The PDK used here is IHP SG13G2 with a modified .lib file: the timing, capacitance and power values were changed, while the .lef, .gds and wire RC files are unchanged. All results below are for the modified .lib, and differ from what the original PDK gives.

$ cat config.mk
export PLATFORM = ihp-sg13g2
export DESIGN_NAME = cc_microsequencer
export DESIGN_NICKNAME = d
export VERILOG_FILES = /design/src/rtl/cc_microseq_pkg.sv /design/src/rtl/cc_microseq_rom.sv /design/src/rtl/cc_microsequencer.sv
export SDC_FILE = /design/constraint.sdc
export NUM_CORES = 1
export LEC_CHECK = 0
export BUFFER_PORTS_ARGS = -buffer_cell sg13g2_buf_2
export CAP_MARGIN = 20
export CORE_MARGIN = 24
export CORE_UTILIZATION = 40
export DETAILED_ROUTE_END_ITERATION = 10
export GPL_ROUTABILITY_DRIVEN = 0
export LIB_FILES = /design/modified/sg13g2_stdcell_typ_1p20V_25C.lib
export SYNTH_ARGS = -nofsm -noshare
export SYNTH_HDL_FRONTEND = slang
export SYNTH_HIERARCHICAL = 1
export SYNTH_SLANG_ARGS = --single-unit
$ cat constraint.sdc
create_clock -name CC_MICROSEQ_CLOCK_50 -period 2.8 [get_ports CC_MICROSEQ_CLOCK_50]
set_input_delay 0.42 -clock CC_MICROSEQ_CLOCK_50 [delete_from_list [all_inputs] [get_ports CC_MICROSEQ_CLOCK_50]]
set_output_delay 0.42 -clock CC_MICROSEQ_CLOCK_50 [all_outputs]
set_load 0.005 [all_outputs]
$ cat src/rtl/cc_microseq_pkg.sv
// Shared definitions for the ARC microsequencer: microword field layout,
// COND encodings, register/ALU codes used by the microprogram, helpers.
package cc_microseq_pkg;

  // Control field offsets are relative to the top of the JUMP field.
  localparam int CTRL_W    = 30;
  localparam int COND_OFF  = 0;
  localparam int COND_W    = 3;
  localparam int ALU_OFF   = 3;
  localparam int ALU_W     = 4;
  localparam int WR_OFF    = 7;
  localparam int RD_OFF    = 8;
  localparam int CMUX_OFF  = 9;
  localparam int C_OFF     = 10;
  localparam int BMUX_OFF  = 16;
  localparam int B_OFF     = 17;
  localparam int AMUX_OFF  = 23;
  localparam int A_OFF     = 24;
  localparam int REG_W     = 6;
  localparam int DEC_W     = 11;

  typedef enum logic [COND_W-1:0] {
    COND_NEXT   = 3'b000,
    COND_N      = 3'b001,
    COND_Z      = 3'b010,
    COND_V      = 3'b011,
    COND_C      = 3'b100,
    COND_IR13   = 3'b101,
    COND_JUMP   = 3'b110,
    COND_DECODE = 3'b111
  } cond_e;

  localparam logic [REG_W-1:0] R_PC    = 6'd32;
  localparam logic [REG_W-1:0] R_TEMP0 = 6'd33;
  localparam logic [REG_W-1:0] R_IR    = 6'd37;

  localparam logic [ALU_W-1:0] ALU_ADDCC   = 4'b0011;
  localparam logic [ALU_W-1:0] ALU_AND     = 4'b0101;
  localparam logic [ALU_W-1:0] ALU_ADD     = 4'b1000;
  localparam logic [ALU_W-1:0] ALU_LSHIFT2 = 4'b1001;
  localparam logic [ALU_W-1:0] ALU_SIMM13  = 4'b1011;
  localparam logic [ALU_W-1:0] ALU_INCPC   = 4'b1110;

  function automatic logic [CTRL_W-1:0] ctl_bits(
    logic [REG_W-1:0] a, logic amux, logic [REG_W-1:0] b, logic bmux,
    logic [REG_W-1:0] c, logic cmux, logic rd, logic wr,
    logic [ALU_W-1:0] alu, cond_e cond);
    logic [CTRL_W-1:0] w;
    w = '0;
    w[A_OFF +: REG_W]    = a;
    w[AMUX_OFF]          = amux;
    w[B_OFF +: REG_W]    = b;
    w[BMUX_OFF]          = bmux;
    w[C_OFF +: REG_W]    = c;
    w[CMUX_OFF]          = cmux;
    w[RD_OFF]            = rd;
    w[WR_OFF]            = wr;
    w[ALU_OFF +: ALU_W]  = alu;
    w[COND_OFF +: COND_W] = cond;
    return w;
  endfunction

  // Caller truncates to 30+aw bits; only COND=JUMP with JUMP=0 is set.
  function automatic logic [63:0] reset_word(int aw);
    return 64'(COND_JUMP) << (aw + COND_OFF);
  endfunction

  // {1, op, op3, 00}: one 4-word slot per (op, op3) pair.
  function automatic logic [DEC_W-1:0] decode_addr(logic [31:0] ir);
    return {1'b1, ir[31:30], ir[24:19], 2'b00};
  endfunction

endpackage

$ cat src/rtl/cc_microseq_rom.sv
// Combinational control store holding the ARC microprogram; unlisted
// addresses return an all-zero word.
module cc_microseq_rom
  import cc_microseq_pkg::*;
#(
  parameter int ADDR_WIDTH = 11
) (
  input  logic [ADDR_WIDTH-1:0]    addr,
  output logic [ADDR_WIDTH+29:0]   word
);

  logic [CTRL_W-1:0]     ctl;
  logic [ADDR_WIDTH-1:0] jmp;

  always_comb begin
    ctl = '0;
    jmp = '0;
    case (addr)
      // fetch: ir <- AND(pc, pc); READ
      ADDR_WIDTH'(0):    ctl = ctl_bits(R_PC, 1'b0, R_PC, 1'b0, R_IR, 1'b0, 1'b1, 1'b0, ALU_AND, COND_NEXT);
      ADDR_WIDTH'(1):    ctl = ctl_bits('0, 1'b0, '0, 1'b0, '0, 1'b0, 1'b0, 1'b0, '0, COND_DECODE);
      ADDR_WIDTH'(2):  begin ctl = ctl_bits('0, 1'b0, '0, 1'b0, '0, 1'b0, 1'b0, 1'b0, '0, COND_IR13); jmp = ADDR_WIDTH'(10); end
      ADDR_WIDTH'(3):  begin ctl = ctl_bits('0, 1'b0, '0, 1'b0, '0, 1'b0, 1'b0, 1'b0, '0, COND_N); jmp = ADDR_WIDTH'(8); end
      ADDR_WIDTH'(4):  begin ctl = ctl_bits('0, 1'b0, '0, 1'b0, '0, 1'b0, 1'b0, 1'b0, '0, COND_Z); jmp = ADDR_WIDTH'(8); end
      ADDR_WIDTH'(5):  begin ctl = ctl_bits('0, 1'b0, '0, 1'b0, '0, 1'b0, 1'b0, 1'b0, '0, COND_V); jmp = ADDR_WIDTH'(8); end
      ADDR_WIDTH'(6):  begin ctl = ctl_bits('0, 1'b0, '0, 1'b0, '0, 1'b0, 1'b0, 1'b0, '0, COND_C); jmp = ADDR_WIDTH'(8); end
      ADDR_WIDTH'(7):  begin ctl = ctl_bits('0, 1'b0, '0, 1'b0, '0, 1'b0, 1'b0, 1'b0, '0, COND_JUMP); jmp = ADDR_WIDTH'(2047); end
      // taken branch: temp0 <- LSHIFT2(ir); pc <- ADD(pc, temp0)
      ADDR_WIDTH'(8):    ctl = ctl_bits(R_IR, 1'b0, '0, 1'b0, R_TEMP0, 1'b0, 1'b0, 1'b0, ALU_LSHIFT2, COND_NEXT);
      ADDR_WIDTH'(9):    ctl = ctl_bits(R_PC, 1'b0, R_TEMP0, 1'b0, R_PC, 1'b0, 1'b0, 1'b0, ALU_ADD, COND_JUMP);
      ADDR_WIDTH'(10):   ctl = ctl_bits(R_TEMP0, 1'b0, '0, 1'b0, '0, 1'b0, 1'b0, 1'b1, '0, COND_NEXT);
      ADDR_WIDTH'(11):   ctl = ctl_bits(R_TEMP0, 1'b0, '0, 1'b0, '0, 1'b0, 1'b1, 1'b1, '0, COND_NEXT);
      ADDR_WIDTH'(12): begin ctl = ctl_bits('0, 1'b0, '0, 1'b0, '0, 1'b0, 1'b0, 1'b0, '0, COND_JUMP); jmp = ADDR_WIDTH'(2047); end
      ADDR_WIDTH'(1088): begin ctl = ctl_bits('0, 1'b0, '0, 1'b0, '0, 1'b0, 1'b0, 1'b0, '0, COND_JUMP); jmp = ADDR_WIDTH'(2); end
      // addcc: register or simm13 second operand
      ADDR_WIDTH'(1600): begin ctl = ctl_bits('0, 1'b0, '0, 1'b0, '0, 1'b0, 1'b0, 1'b0, '0, COND_IR13); jmp = ADDR_WIDTH'(1602); end
      ADDR_WIDTH'(1601): begin ctl = ctl_bits('0, 1'b1, '0, 1'b1, '0, 1'b1, 1'b0, 1'b0, ALU_ADDCC, COND_JUMP); jmp = ADDR_WIDTH'(2047); end
      ADDR_WIDTH'(1602):   ctl = ctl_bits(R_IR, 1'b0, '0, 1'b0, R_TEMP0, 1'b0, 1'b0, 1'b0, ALU_SIMM13, COND_NEXT);
      ADDR_WIDTH'(1603): begin ctl = ctl_bits('0, 1'b1, R_TEMP0, 1'b0, '0, 1'b1, 1'b0, 1'b0, ALU_ADDCC, COND_JUMP); jmp = ADDR_WIDTH'(2047); end
      // pc <- INCPC(pc), then fall through (wraps) to fetch
      ADDR_WIDTH'(2047):   ctl = ctl_bits(R_PC, 1'b0, '0, 1'b0, R_PC, 1'b0, 1'b0, 1'b0, ALU_INCPC, COND_NEXT);
      default: ;
    endcase
  end

  assign word = {ctl, jmp};

endmodule

$ cat src/rtl/cc_microsequencer.sv
// ARC microsequencer: microPC/MIR registers and next-address selection.
// Optional memory-wait stall is compiled in with CC_MICROSEQ_STALL_EN.
module cc_microsequencer
  import cc_microseq_pkg::*;
#(
  parameter int CC_MICROSEQ_ADDR_WIDTH = 11
) (
  input  logic                              CC_MICROSEQ_CLOCK_50,
  input  logic                              CC_MICROSEQ_RESET_InLow,
  input  logic [3:0]                        CC_MICROSEQ_flags_InBUS,
  input  logic [31:0]                       CC_MICROSEQ_ir_InBUS,
  input  logic                              CC_MICROSEQ_memReady_In,
  output logic [CC_MICROSEQ_ADDR_WIDTH+29:0] CC_MICROSEQ_mir_OutBUS,
  output logic [CC_MICROSEQ_ADDR_WIDTH-1:0]  CC_MICROSEQ_upc_OutBUS
);

  localparam int AW = CC_MICROSEQ_ADDR_WIDTH;
  localparam int WW = CTRL_W + AW;
  localparam logic [63:0]   RST_FULL   = reset_word(AW);
  localparam logic [WW-1:0] RESET_WORD = RST_FULL[WW-1:0];

  logic [AW-1:0] upc, next_upc, jump;
  logic [WW-1:0] mir, cs_word;
  logic [3:0]    flags;
  cond_e         cond;
  logic          advance;

  assign flags = CC_MICROSEQ_flags_InBUS;
  assign jump  = mir[AW-1:0];
  assign cond  = cond_e'(mir[AW+COND_OFF +: COND_W]);

  // flags are {N,Z,V,C}
  always_comb begin
    next_upc = upc + AW'(1);
    case (cond)
      COND_N:      if (flags[3]) next_upc = jump;
      COND_Z:      if (flags[2]) next_upc = jump;
      COND_V:      if (flags[1]) next_upc = jump;
      COND_C:      if (flags[0]) next_upc = jump;
      COND_IR13:   if (CC_MICROSEQ_ir_InBUS[13]) next_upc = jump;
      COND_JUMP:   next_upc = jump;
      COND_DECODE: next_upc = AW'(decode_addr(CC_MICROSEQ_ir_InBUS));
      default: ;
    endcase
  end

  cc_microseq_rom #(.ADDR_WIDTH(AW)) u_rom (
    .addr (next_upc),
    .word (cs_word)
  );

`ifdef CC_MICROSEQ_STALL_EN
  logic mem_op;
  assign mem_op  = mir[AW+RD_OFF] | mir[AW+WR_OFF];
  assign advance = !(mem_op && !CC_MICROSEQ_memReady_In);
`else
  logic unused_ready;
  assign unused_ready = CC_MICROSEQ_memReady_In;
  assign advance      = 1'b1;
`endif

  always_ff @(posedge CC_MICROSEQ_CLOCK_50 or negedge CC_MICROSEQ_RESET_InLow) begin
    if (!CC_MICROSEQ_RESET_InLow) begin
      upc <= '0;
      mir <= RESET_WORD;
    end else if (advance) begin
      upc <= next_upc;
      mir <= cs_word;
    end
  end

  assign CC_MICROSEQ_mir_OutBUS = mir;
  assign CC_MICROSEQ_upc_OutBUS = upc;

endmodule
$ cat ihp-sg13g2_excerpts/config.mk
# Some lines of ihp-sg13g2/config.mk
# The design's config.mk overrides what is set with ?=.
export DONT_USE_CELLS += \
sg13g2_lgcp_1 \
sg13g2_sighold \
sg13g2_slgcp_1 \
sg13g2_dfrbp_2
export CORE_MARGIN ?= 17.5
export PLACE_DENSITY ?= 0.65
export MIN_ROUTING_LAYER    ?= Metal2
export MAX_ROUTING_LAYER    ?= Metal5
$ cat ihp-sg13g2_excerpts/tech.lef
# Some lines of ihp-sg13g2/lef/sg13g2_tech.lef
LAYER Metal2
  TYPE ROUTING ;
  DIRECTION VERTICAL ;
  PITCH 0.48 ;
  WIDTH 0.20 ;
END Metal2
LAYER Metal3
  TYPE ROUTING ;
  DIRECTION HORIZONTAL ;
  PITCH 0.42 ;
  WIDTH 0.20 ;
END Metal3
LAYER Metal4
  TYPE ROUTING ;
  DIRECTION VERTICAL ;
  PITCH 0.48 ;
  WIDTH 0.20 ;
END Metal4
LAYER Metal5
  TYPE ROUTING ;
  DIRECTION HORIZONTAL ;
  PITCH 0.42 ;
  WIDTH 0.20 ;
END Metal5
# Some lines of ihp-sg13g2/lef/sg13g2_stdcell.lef
SITE CoreSite
  CLASS CORE ;
  SIZE 0.48 BY 3.78 ;
END CoreSite
$ cat ihp-sg13g2_excerpts/setRC.tcl
# Some lines of ihp-sg13g2/setRC.tcl
# kohm/um and pF/um, for estimates until the routed wires are extracted.
set_layer_rc -layer Metal2 -resistance 2.53519E-03 -capacitance 1.69121E-04
set_layer_rc -layer Metal3 -resistance 1.54329E-03 -capacitance 1.82832E-04
set_layer_rc -layer Metal4 -resistance 6.31424E-04 -capacitance 1.66454E-04
set_layer_rc -layer Metal5 -resistance 6.84051E-04 -capacitance 8.57431E-05
set_wire_rc -signal -resistance 2.07259E-03 -capacitance 1.73072E-04
set_wire_rc -clock -resistance 2.48603E-03 -capacitance 1.44812E-04
$ cat ihp-sg13g2_excerpts/modified/cells.lib
/* Modified .lib (not the original IHP SG13G2 values) */
/* Excerpt of the modified library that the flow read. Cells: for some kinds of gate, the type with
   the most instances after synthesis. It also covers part of the worst setup path after layout.
   Some of that path's arcs have their delay table, with only the index points near the path's slews
   and loads. Where several tables fit an arc's edges, the slowest sets its delay; tables that set
   no delay on this path are left out. The other tables are samples, cut to their first index
   points. Everything else is left out. */
/* /design/modified/sg13g2_stdcell_typ_1p20V_25C.lib (modified) */
library (sg13g2_stdcell_typ_1p20V_25C) {
  delay_model : table_lookup;
  capacitive_load_unit (1,pf);
  leakage_power_unit : "1pW";
  time_unit : "1ns";
  voltage_unit : "1V";
  input_threshold_pct_fall : 50;
  input_threshold_pct_rise : 50;
  nom_voltage : 1.2;
  output_threshold_pct_fall : 50;
  output_threshold_pct_rise : 50;
  slew_lower_threshold_pct_fall : 20;
  slew_lower_threshold_pct_rise : 20;
  slew_upper_threshold_pct_fall : 80;
  slew_upper_threshold_pct_rise : 80;
  power_lut_template (POWER_7x7ds1) {
    variable_1 : input_transition_time;
    variable_2 : total_output_net_capacitance;
  }
  lu_table_template (TIMING_DELAY_7x7ds1) {
    variable_1 : input_net_transition;
    variable_2 : total_output_net_capacitance;
  }
  power_lut_template (passive_POWER_7x1ds1) {
    variable_1 : input_transition_time;
  }
  cell (sg13g2_a221oi_1) {
    area : 14.5152;
    pin (Y) {
      direction : "output";
      function : "!((A1*A2)+(B1*B2)+C1)";
      max_capacitance : 0.3;
      timing () {
        related_pin : "B1";
        timing_sense : negative_unate;
        timing_type : combinational;
        when : "(A1 * !A2 * B2 * !C1)";
        cell_fall (TIMING_DELAY_7x7ds1) {
          index_1 ("0.0966, 0.174");
          index_2 ("0.001, 0.0234, 0.039");
          values ( \
            "0.106585, 0.252356, 0.341887", \
            "0.134288, 0.303904, 0.398067" \
          );
        }
      }
    }
    pin (A1) {
      direction : "input";
      capacitance : 0.0024919;
    }
    pin (A2) {
      direction : "input";
      capacitance : 0.00252207;
    }
    pin (B1) {
      direction : "input";
      capacitance : 0.00245661;
    }
    pin (B2) {
      direction : "input";
      capacitance : 0.0025373;
    }
    pin (C1) {
      direction : "input";
      capacitance : 0.00239896;
    }
  }
  cell (sg13g2_a22oi_1) {
    area : 10.8486;
    cell_leakage_power : 204.132;
    pin (Y) {
      direction : "output";
      function : "!((A1*A2)+(B1*B2))";
      max_capacitance : 0.3;
    }
    pin (A1) {
      direction : "input";
      capacitance : 0.00260703;
    }
    pin (A2) {
      direction : "input";
      capacitance : 0.00260038;
    }
    pin (B1) {
      direction : "input";
      capacitance : 0.00255181;
    }
    pin (B2) {
      direction : "input";
      capacitance : 0.00253293;
    }
  }
  cell (sg13g2_and2_1) {
    area : 9.072;
    cell_leakage_power : 152.747;
    pin (X) {
      direction : "output";
      function : "(A*B)";
      max_capacitance : 0.3;
      timing () {
        related_pin : "A";
        timing_sense : positive_unate;
        timing_type : combinational;
        cell_rise (TIMING_DELAY_7x7ds1) {
          index_1 ("0.0186, 0.0966");
          index_2 ("0.001, 0.0234");
          values ( \
            "0.107402, 0.218833", \
            "0.159549, 0.272557" \
          );
        }
      }
    }
    pin (A) {
      direction : "input";
      capacitance : 0.00200862;
    }
    pin (B) {
      direction : "input";
      capacitance : 0.00200353;
    }
  }
  cell (sg13g2_buf_1) {
    area : 7.2576;
    cell_leakage_power : 195.261;
    pin (X) {
      direction : "output";
      function : "A";
      max_capacitance : 0.3;
      internal_power () {
        related_pin : "A";
        rise_power (POWER_7x7ds1) {
          index_1 ("0.0186, 0.0966");
          index_2 ("0.001, 0.0234, 0.039");
          values ( \
            "0.00668587, 0.00716557, 0.00715325", \
            "0.00636837, 0.00676156, 0.00685141" \
          );
        }
      }
    }
    pin (A) {
      direction : "input";
      capacitance : 0.00153911;
    }
  }
  cell (sg13g2_buf_2) {
    area : 9.072;
    pin (X) {
      direction : "output";
      function : "A";
      max_capacitance : 0.6;
      timing () {
        related_pin : "A";
        timing_sense : positive_unate;
        timing_type : combinational;
        cell_rise (TIMING_DELAY_7x7ds1) {
          index_1 ("0.0186, 0.0966, 0.174");
          index_2 ("0.001, 0.0468");
          values ( \
            "0.0835418, 0.188041", \
            "0.139328, 0.245437", \
            "0.175422, 0.283739" \
          );
        }
      }
    }
    pin (A) {
      direction : "input";
      capacitance : 0.0017811;
    }
  }
  cell (sg13g2_dfrbpq_1) {
    area : 48.9888;
    cell_leakage_power : 673.881;
    pin (Q) {
      direction : "output";
      function : "IQ";
      max_capacitance : 0.3;
      timing () {
        related_pin : "CLK";
        timing_sense : non_unate;
        timing_type : rising_edge;
        cell_rise (TIMING_DELAY_7x7ds1) {
          index_1 ("0.0186, 0.0966");
          index_2 ("0.0234, 0.039");
          values ( \
            "0.190538, 0.22779", \
            "0.223344, 0.260695" \
          );
        }
      }
    }
    pin (CLK) {
      direction : "input";
      capacitance : 0.00265889;
      internal_power () {
        rise_power (passive_POWER_7x1ds1) {
          index_1 ("0.0186, 0.0966, 0.174");
          values ( \
            "0.0117096, 0.0113001, 0.0113281" \
          );
        }
      }
    }
    pin (D) {
      direction : "input";
      capacitance : 0.00136284;
    }
    pin (RESET_B) {
      direction : "input";
      capacitance : 0.00488319;
    }
    ff (IQ,IQN) {
      clear : "RESET_B'";
      clocked_on : "CLK";
      next_state : "D";
    }
  }
  cell (sg13g2_inv_1) {
    area : 5.4432;
    cell_leakage_power : 129.787;
    pin (Y) {
      direction : "output";
      function : "!(A)";
      max_capacitance : 0.3;
      timing () {
        related_pin : "A";
        timing_sense : negative_unate;
        timing_type : combinational;
        cell_rise (TIMING_DELAY_7x7ds1) {
          index_1 ("0.0186, 0.0966");
          index_2 ("0.001, 0.0234, 0.039");
          values ( \
            "0.0263228, 0.108668, 0.164015", \
            "0.0509868, 0.163045, 0.220598" \
          );
        }
      }
    }
    pin (A) {
      direction : "input";
      capacitance : 0.00206456;
    }
  }
  cell (sg13g2_mux2_1) {
    area : 18.144;
    cell_leakage_power : 448.337;
    pin (X) {
      direction : "output";
      function : "(!S*A0)+(S*A1)";
      max_capacitance : 0.3;
      timing () {
        related_pin : "A1";
        timing_sense : positive_unate;
        timing_type : combinational;
        cell_rise (TIMING_DELAY_7x7ds1) {
          index_1 ("0.174, 0.3294");
          index_2 ("0.001, 0.0234");
          values ( \
            "0.119915, 0.191866", \
            "0.148938, 0.225933" \
          );
        }
      }
    }
    pin (A0) {
      direction : "input";
      capacitance : 0.00241908;
    }
    pin (A1) {
      direction : "input";
      capacitance : 0.00250961;
    }
    pin (S) {
      direction : "input";
      capacitance : 0.00439377;
    }
  }
  cell (sg13g2_nand2_1) {
    area : 7.2576;
    cell_leakage_power : 77.9958;
    pin (Y) {
      direction : "output";
      function : "!(A*B)";
      max_capacitance : 0.3;
      timing () {
        related_pin : "B";
        timing_sense : negative_unate;
        timing_type : combinational;
        cell_fall (TIMING_DELAY_7x7ds1) {
          index_1 ("0.0966, 0.174");
          index_2 ("0.001, 0.0234, 0.039");
          values ( \
            "0.0799905, 0.22118, 0.307568", \
            "0.0991214, 0.263121, 0.353763" \
          );
        }
      }
      internal_power () {
        related_pin : "B";
        rise_power (POWER_7x7ds1) {
          index_1 ("0.0186, 0.0966");
          index_2 ("0.001, 0.0234, 0.039");
          values ( \
            "0.00184142, 0.0019807, 0.0019574", \
            "0.00169741, 0.0018522, 0.0018571" \
          );
        }
      }
    }
    pin (A) {
      direction : "input";
      capacitance : 0.00222217;
    }
    pin (B) {
      direction : "input";
      capacitance : 0.00229315;
    }
  }
  cell (sg13g2_nor2_1) {
    area : 7.2576;
    cell_leakage_power : 111.947;
    pin (Y) {
      direction : "output";
      function : "!(A+B)";
      max_capacitance : 0.3;
    }
    pin (A) {
      direction : "input";
      capacitance : 0.00243254;
    }
    pin (B) {
      direction : "input";
      capacitance : 0.00233525;
    }
  }
  cell (sg13g2_nor2b_1) {
    area : 9.072;
    pin (Y) {
      direction : "output";
      function : "!(A+!B_N)";
      max_capacitance : 0.3;
      timing () {
        related_pin : "B_N";
        timing_sense : positive_unate;
        timing_type : combinational;
        cell_rise (TIMING_DELAY_7x7ds1) {
          index_1 ("0.0966, 0.174, 0.3294");
          index_2 ("0.001, 0.0234");
          values ( \
            "0.144438, 0.324669", \
            "0.173975, 0.354455", \
            "0.215994, 0.397564" \
          );
        }
      }
    }
    pin (A) {
      direction : "input";
      capacitance : 0.00233878;
    }
    pin (B_N) {
      direction : "input";
      capacitance : 0.00181274;
    }
  }
  cell (sg13g2_o21ai_1) {
    area : 9.072;
    cell_leakage_power : 192.493;
    pin (Y) {
      direction : "output";
      function : "!((A1+A2)*B1)";
      max_capacitance : 0.3;
      timing () {
        related_pin : "A1";
        timing_sense : negative_unate;
        timing_type : combinational;
        cell_rise (TIMING_DELAY_7x7ds1) {
          index_1 ("0.0186, 0.0966, 0.174");
          index_2 ("0.001, 0.0234, 0.039");
          values ( \
            "0.0614942, 0.205737, 0.304505", \
            "0.0877204, 0.235549, 0.334578", \
            "0.104773, 0.261064, 0.360455" \
          );
        }
      }
    }
    pin (A1) {
      direction : "input";
      capacitance : 0.00259609;
    }
    pin (A2) {
      direction : "input";
      capacitance : 0.00257226;
    }
    pin (B1) {
      direction : "input";
      capacitance : 0.00247142;
    }
  }
  cell (sg13g2_or2_1) {
    area : 9.072;
    cell_leakage_power : 178.087;
    pin (X) {
      direction : "output";
      function : "(A+B)";
      max_capacitance : 0.3;
      timing () {
        related_pin : "A";
        timing_sense : positive_unate;
        timing_type : combinational;
        cell_rise (TIMING_DELAY_7x7ds1) {
          index_1 ("0.0186, 0.0966, 0.174");
          index_2 ("0.001, 0.0234");
          values ( \
            "0.0930051, 0.201863", \
            "0.154325, 0.264046", \
            "0.19387, 0.305026" \
          );
        }
      }
    }
    pin (A) {
      direction : "input";
      capacitance : 0.00195031;
    }
    pin (B) {
      direction : "input";
      capacitance : 0.00181472;
    }
  }
  cell (sg13g2_tielo) {
    area : 7.2576;
    cell_leakage_power : 60.7404;
    pin (L_LO) {
      direction : "output";
      function : "0";
    }
  }
  cell (sg13g2_xnor2_1) {
    area : 14.5152;
    cell_leakage_power : 350.581;
    pin (Y) {
      direction : "output";
      function : "!(A^B)";
      max_capacitance : 0.3;
      timing () {
        related_pin : "A";
        timing_sense : non_unate;
        timing_type : combinational;
        cell_rise (TIMING_DELAY_7x7ds1) {
          index_1 ("0.0186, 0.0966, 0.174");
          index_2 ("0.001, 0.0234");
          values ( \
            "0.083226, 0.285215", \
            "0.125365, 0.334432", \
            "0.151542, 0.376942" \
          );
        }
      }
    }
    pin (A) {
      direction : "input";
      capacitance : 0.00550935;
    }
    pin (B) {
      direction : "input";
      capacitance : 0.00498654;
    }
  }
}
(results with the modified .lib)
Cells and area after synthesis, for the excerpt's cell types
{ "synth_cells_by_type": {"columns": ["cell", "count", "total_area_um2"], "rows": [
  ["dfrbpq_1", 52, 2547.4],
  ["buf_1", 22, 159.7],
  ["nand2_1", 22, 159.7],
  ["o21ai_1", 15, 136.1],
  ["inv_1", 14, 76.2],
  ["nor2_1", 13, 94.3],
  ["a22oi_1", 11, 119.3],
  ["xnor2_1", 7, 101.6],
  ["nor2b_1", 6, 54.4],
  ["mux2_1", 5, 90.7],
  ["and2_1", 4, 36.3],
  ["or2_1", 4, 36.3],
  ["a221oi_1", 2, 29.0],
  ["tielo", 1, 7.3],
  ["types not in the excerpt (18)", 62, 778.4],
  ["total", 240, 4426.7]
]} }

Worst setup path after layout, arc by arc
With extracted wires. A load is pins plus wire; the timer also models wire resistance, so a delay can differ from the table's value at that load.
{ "layout_path_start": {"path_type": "register to register", "launch_clock_arrival_ns": 0.3575} }
{ "layout_arcs": {"columns": ["cell", "arc", "edge_in_out", "input_wire_delay_ns", "in_slew_ns", "output_load_pF", "cell_delay_ns"], "rows": [
  ["dfrbpq_1", "CLK to Q", "rise to rise", 0.0000, 0.0720, 0.0281, 0.2239],
  ["nor2b_1", "B_N to Y", "rise to rise", 0.0003, 0.1029, 0.0109, 0.2263],
  ["a221oi_1", "B1 to Y", "rise to fall", 0.0002, 0.1510, 0.0052, 0.1568],
  ["nor2b_2", "A to Y", "fall to rise", 0.0000, 0.1239, 0.0260, 0.1937],
  ["buf_1", "A to X", "rise to rise", 0.0006, 0.1833, 0.0257, 0.2667],
  ["nand2_1", "B to Y", "rise to fall", 0.0001, 0.1661, 0.0032, 0.1128],
  ["a21oi_1", "A1 to Y", "fall to rise", 0.0000, 0.0634, 0.0226, 0.2654],
  ["nor2b_1", "B_N to Y", "rise to rise", 0.0005, 0.3123, 0.0144, 0.3201],
  ["mux2_1", "A1 to X", "rise to rise", 0.0001, 0.2180, 0.0075, 0.1494],
  ["a22oi_1", "B1 to Y", "rise to fall", 0.0000, 0.0505, 0.0172, 0.1664],
  ["nor2_1", "B to Y", "fall to rise", 0.0003, 0.1806, 0.0026, 0.1140],
  ["buf_2", "A to X", "rise to rise", 0.0000, 0.0944, 0.0177, 0.1763]
]} }
{ "layout_path_end": {"t_arrival_ns": 2.7318, "required_time_ns": 3.0503, "setup_slack_ns": 0.3185} }

(results with the modified .lib)
==> results_dict.tcl <==
set metrics [dict create \
    die_height_microns 153 \
    cts_max_level 3 \
    cts-buffers-inserted 9 \
    drt.antenna.violating_nets 0 \
    worst_slew_pin_slew_ns 0.347 \
    yosys.cell_types.count 32 \
    globalRouteTotalUtil_pct 5.27 \
    power_per_cell_area_nw_per_um2 555 \
    numPortBuffers 66 \
    floorplan.initialDensity_pct 41.3 \
    finalCritPeriodShare_pct 88.6 \
    flow.area_growth_from_synthesis_pct 18.1 \
    crit_slowest_cell "sg13g2_nor2b_1" \
    grt_first_pass_wirelength_microns 13700 \
    synth.largest_area_cell "sg13g2_dfrbpq_1" \
    clkSinkCount 52 \
    synth.avg_cell_area_sq_um 18.4 \
    route.detailed.drc 0 \
    multi_input_area_sq_um 1480 \
    max-vdd-ir-drop_mv 5.46 \
    post_synth_instance_area_sq_um 4430 \
    wl_metal3_microns 3430 \
    detailroute.via_count 1905 \
    global_route.overflow_total 0 \
    rsz0062_at_grt "no" \
    synth.ff_latch_count 52 \
    number_of_max_slew_violations_in_the_final_report 0 \
    maxCapViolCount 0 \
    cp.arrival_ns 2.73 \
    drive_above_1_share_pct 27.0 \
    fp.dieArea_sq_um 23500 \
    worstPathCellList "nor2b_1 > a221oi_1 > nor2b_2 > buf_1 > nand2_1 > a21oi_1 > nor2b_1 > mux2_1 > a22oi_1 > nor2_1 > buf_2" \
    top_level_ports 91 \
    n_tap_cell 0 \
    synth_warnings 4 \
    power.static_leakage_nw 412 \
    min_delay_path_class "in2reg" \
    post_drt_wl_per_cell_microns 27.0 \
    number_of_antenna_violations_at_the_first_check_in_global_routing 0 \
    fin_area_sq_um 5230 \
    cp_max_fo 7 \
    hpwl_microns 7200 \
    metal2_length_microns 5340 \
    end_kind "flip-flop" \
    worst_path_dominant_cell_family "simple AND/OR/NAND/NOR gates" \
    cts_root_cell "sg13g2_buf_4" \
    skew_ns 0.00715 \
    vias_per_cell 5.72 \
    clk_pin_slew_worst_paths_ns 0.07 \
    worst_setup_path_start_kind "flip-flop" \
    timing_worst_setup_path_type "reg2reg" \
    yosys.area.top_type_share_pct 57.5 \
    fin_hold_viols 0 \
    worst_slew_margin_relative_to_its_limit_pct 86.2 \
    grt_max_degree 9 \
    fillers 648 \
    die_w_microns 153 \
    synth_area_leaders "sg13g2_dfrbpq_1 58%, sg13g2_buf_1 3.6%, sg13g2_nand2_1 3.6%, sg13g2_o21ai_1 3.1%, sg13g2_a22oi_1 2.7%" \
    synth_sequential_area_ratio_pct 57.5 \
    number_of_max_fanout_violations_in_the_final_report 0 \
    insertedDiodeCount 0 \
    dr.first_iter.drc_count 146 \
    setup_tns_ns 0 \
    report.final.setup_viol 0 \
    worst_path_largest_cell_delay_ns 0.32 \
    layout.area.seq_sq_um 2550 \
    clk_latency_ns 0.36 \
    max_clock_freq_mhz 403 \
    post-route-min-period_ns 2.48 \
    run_status "completed" \
    fp-row-count 27 \
    final_wirelength_microns 8980 \
    num-nets-final 370 \
    grt_pass1_vias 1920 \
    detailroute.wirelength.metal4_microns 209 \
    drt_pass1_iterations 4 \
    clock_tree_from_tritoncts "built" \
    cp.required_ns 3.05 \
    critical_path_buf_inv_count 2 \
    syn_inst 240 \
    dr.max_layer_used "Metal4" \
    core_region_area_sq_um 10700 \
    cts_buffer_depth 2 \
    critical_path.most_common_cell "sg13g2_nor2b_1" \
    placement.cell_area_sq_um 5020 \
]
[worst min-delay path: stages]
cell and delay, ns:
sg13g2_buf_2 0.08, sg13g2_nand2_1 0.04, sg13g2_o21ai_1 0.06
[report_power, final]
part	switching, mW	internal (mW)
registers	0.0677	1.37
logic	0.596	0.523
clock network	0.146	0.197
[final timing paths]
path	slack [ns]	depth (start not counted)	end	startpoint
worst max-delay path	0.32	11	CC_MICROSEQ_mir_OutBUS[8]	CC_MICROSEQ_mir_OutBUS[13]
worst min-delay path	0.28	3	CC_MICROSEQ_upc_OutBUS[4]	CC_MICROSEQ_ir_InBUS[21]
worst max register to register	0.32	11	CC_MICROSEQ_mir_OutBUS[8]	CC_MICROSEQ_mir_OutBUS[13]
worst min register to register	0.33	2	CC_MICROSEQ_upc_OutBUS[4]	CC_MICROSEQ_mir_OutBUS[4]
max in group asynchronous	1.70	3	CC_MICROSEQ_mir_OutBUS[12]	CC_MICROSEQ_RESET_InLow
min in group asynchronous	0.30	1	CC_MICROSEQ_mir_OutBUS[38]	CC_MICROSEQ_RESET_InLow
[metal layers]
layer	GRT usage, %	vias to the layer above
Metal5	0	-
Metal4	0.212	0
Metal3	7.12	31
Metal2	14.7	856
Metal1	-	1018
[Yosys cell counts]
library cell and instances:
sg13g2_a221oi_1 2, sg13g2_nor3_1 8, sg13g2_a22oi_1 11, sg13g2_buf_8 4, sg13g2_nand4_1 4, sg13g2_nor2_1 13, sg13g2_inv_1 14, sg13g2_or3_1 2
sg13g2_nor4_1 2, sg13g2_nand3b_1 2, sg13g2_o21ai_1 15, sg13g2_xor2_1 3, sg13g2_buf_4 4, sg13g2_nor2b_1 6, sg13g2_mux2_1 5, sg13g2_and2_1 4
sg13g2_tielo 1, sg13g2_nand2_1 22, sg13g2_or4_1 1, sg13g2_a21oi_1 10, sg13g2_or2_1 4, sg13g2_nand3_1 6, sg13g2_nor2b_2 1, sg13g2_and3_1 2
sg13g2_nor3_2 2, sg13g2_dfrbpq_1 52, sg13g2_a21o_1 2, sg13g2_nand2b_1 4, sg13g2_buf_1 22, sg13g2_and4_1 1, sg13g2_nor4_2 4, sg13g2_xnor2_1 7
[final cells by class]
cell class,count,area share [%]
Sequential cell,52,48.7
Multi-Input combinational cell,143,28.4
Timing Repair Buffer,101,16.4
Clock buffer,13,3.61
Inverter,14,1.46
Tie cell,10,1.39
[logic make-up after synthesis]
logic type,after synthesis,synth area share [%]
compound gates,40,9.05
xor+xnor,10,3.28
buf+inv,44,8.77
flops,52,57.5
mux,5,2.05
other cells,1,0.164
simple gates,88,19.1
[stage by stage]
step	cells	power, mW	setup slack [ns]	utilization [%]	hold slack [ns]
floorplan	249	2.22	0.516	-	0.301
global placement	317	2.55	0.152	46.8	0.318
detailed placement	317	2.57	0.107	46.8	0.317
CTS	330	2.91	0.262	48.5	0.264
global route	333	3.10	0.0308	48.7	0.257
finish	333	2.90	0.318	48.7	0.276
[layout by cell type (no fill, tap or decap), drive strengths merged, types with 3 or more instances in the layout]
cell type	Yosys	layout
xor2	3	3
and2	4	4
nand3	6	6
nor2	13	13
a22oi	11	11
or2	4	4
nor2b	7	7
mux2	5	5
nand2b	4	4
o21ai	15	15
a21oi	10	10
nand2	22	22
nand4	4	4
nor3	10	10
tielo	1	10
inv	14	14
nor4	6	6
xnor2	7	7
buf	30	114
dfrbpq	52	52
[flip-flops by register name (all words and copies together) (netlist names)]
signal / flops
CC_MICROSEQ_mir_OutBUS: 41
CC_MICROSEQ_upc_OutBUS: 11
[what timing repair did]
action / in CTS / in global routing
gates resized for setup: 0 / 0
endpoints found under the setup margin: 0 / 7
setup buffers: 0 / 3
hold buffers: 0 / 0
endpoints found under the hold margin: 0 / 0
Note: power is estimated with default switching activity, not from simulation.
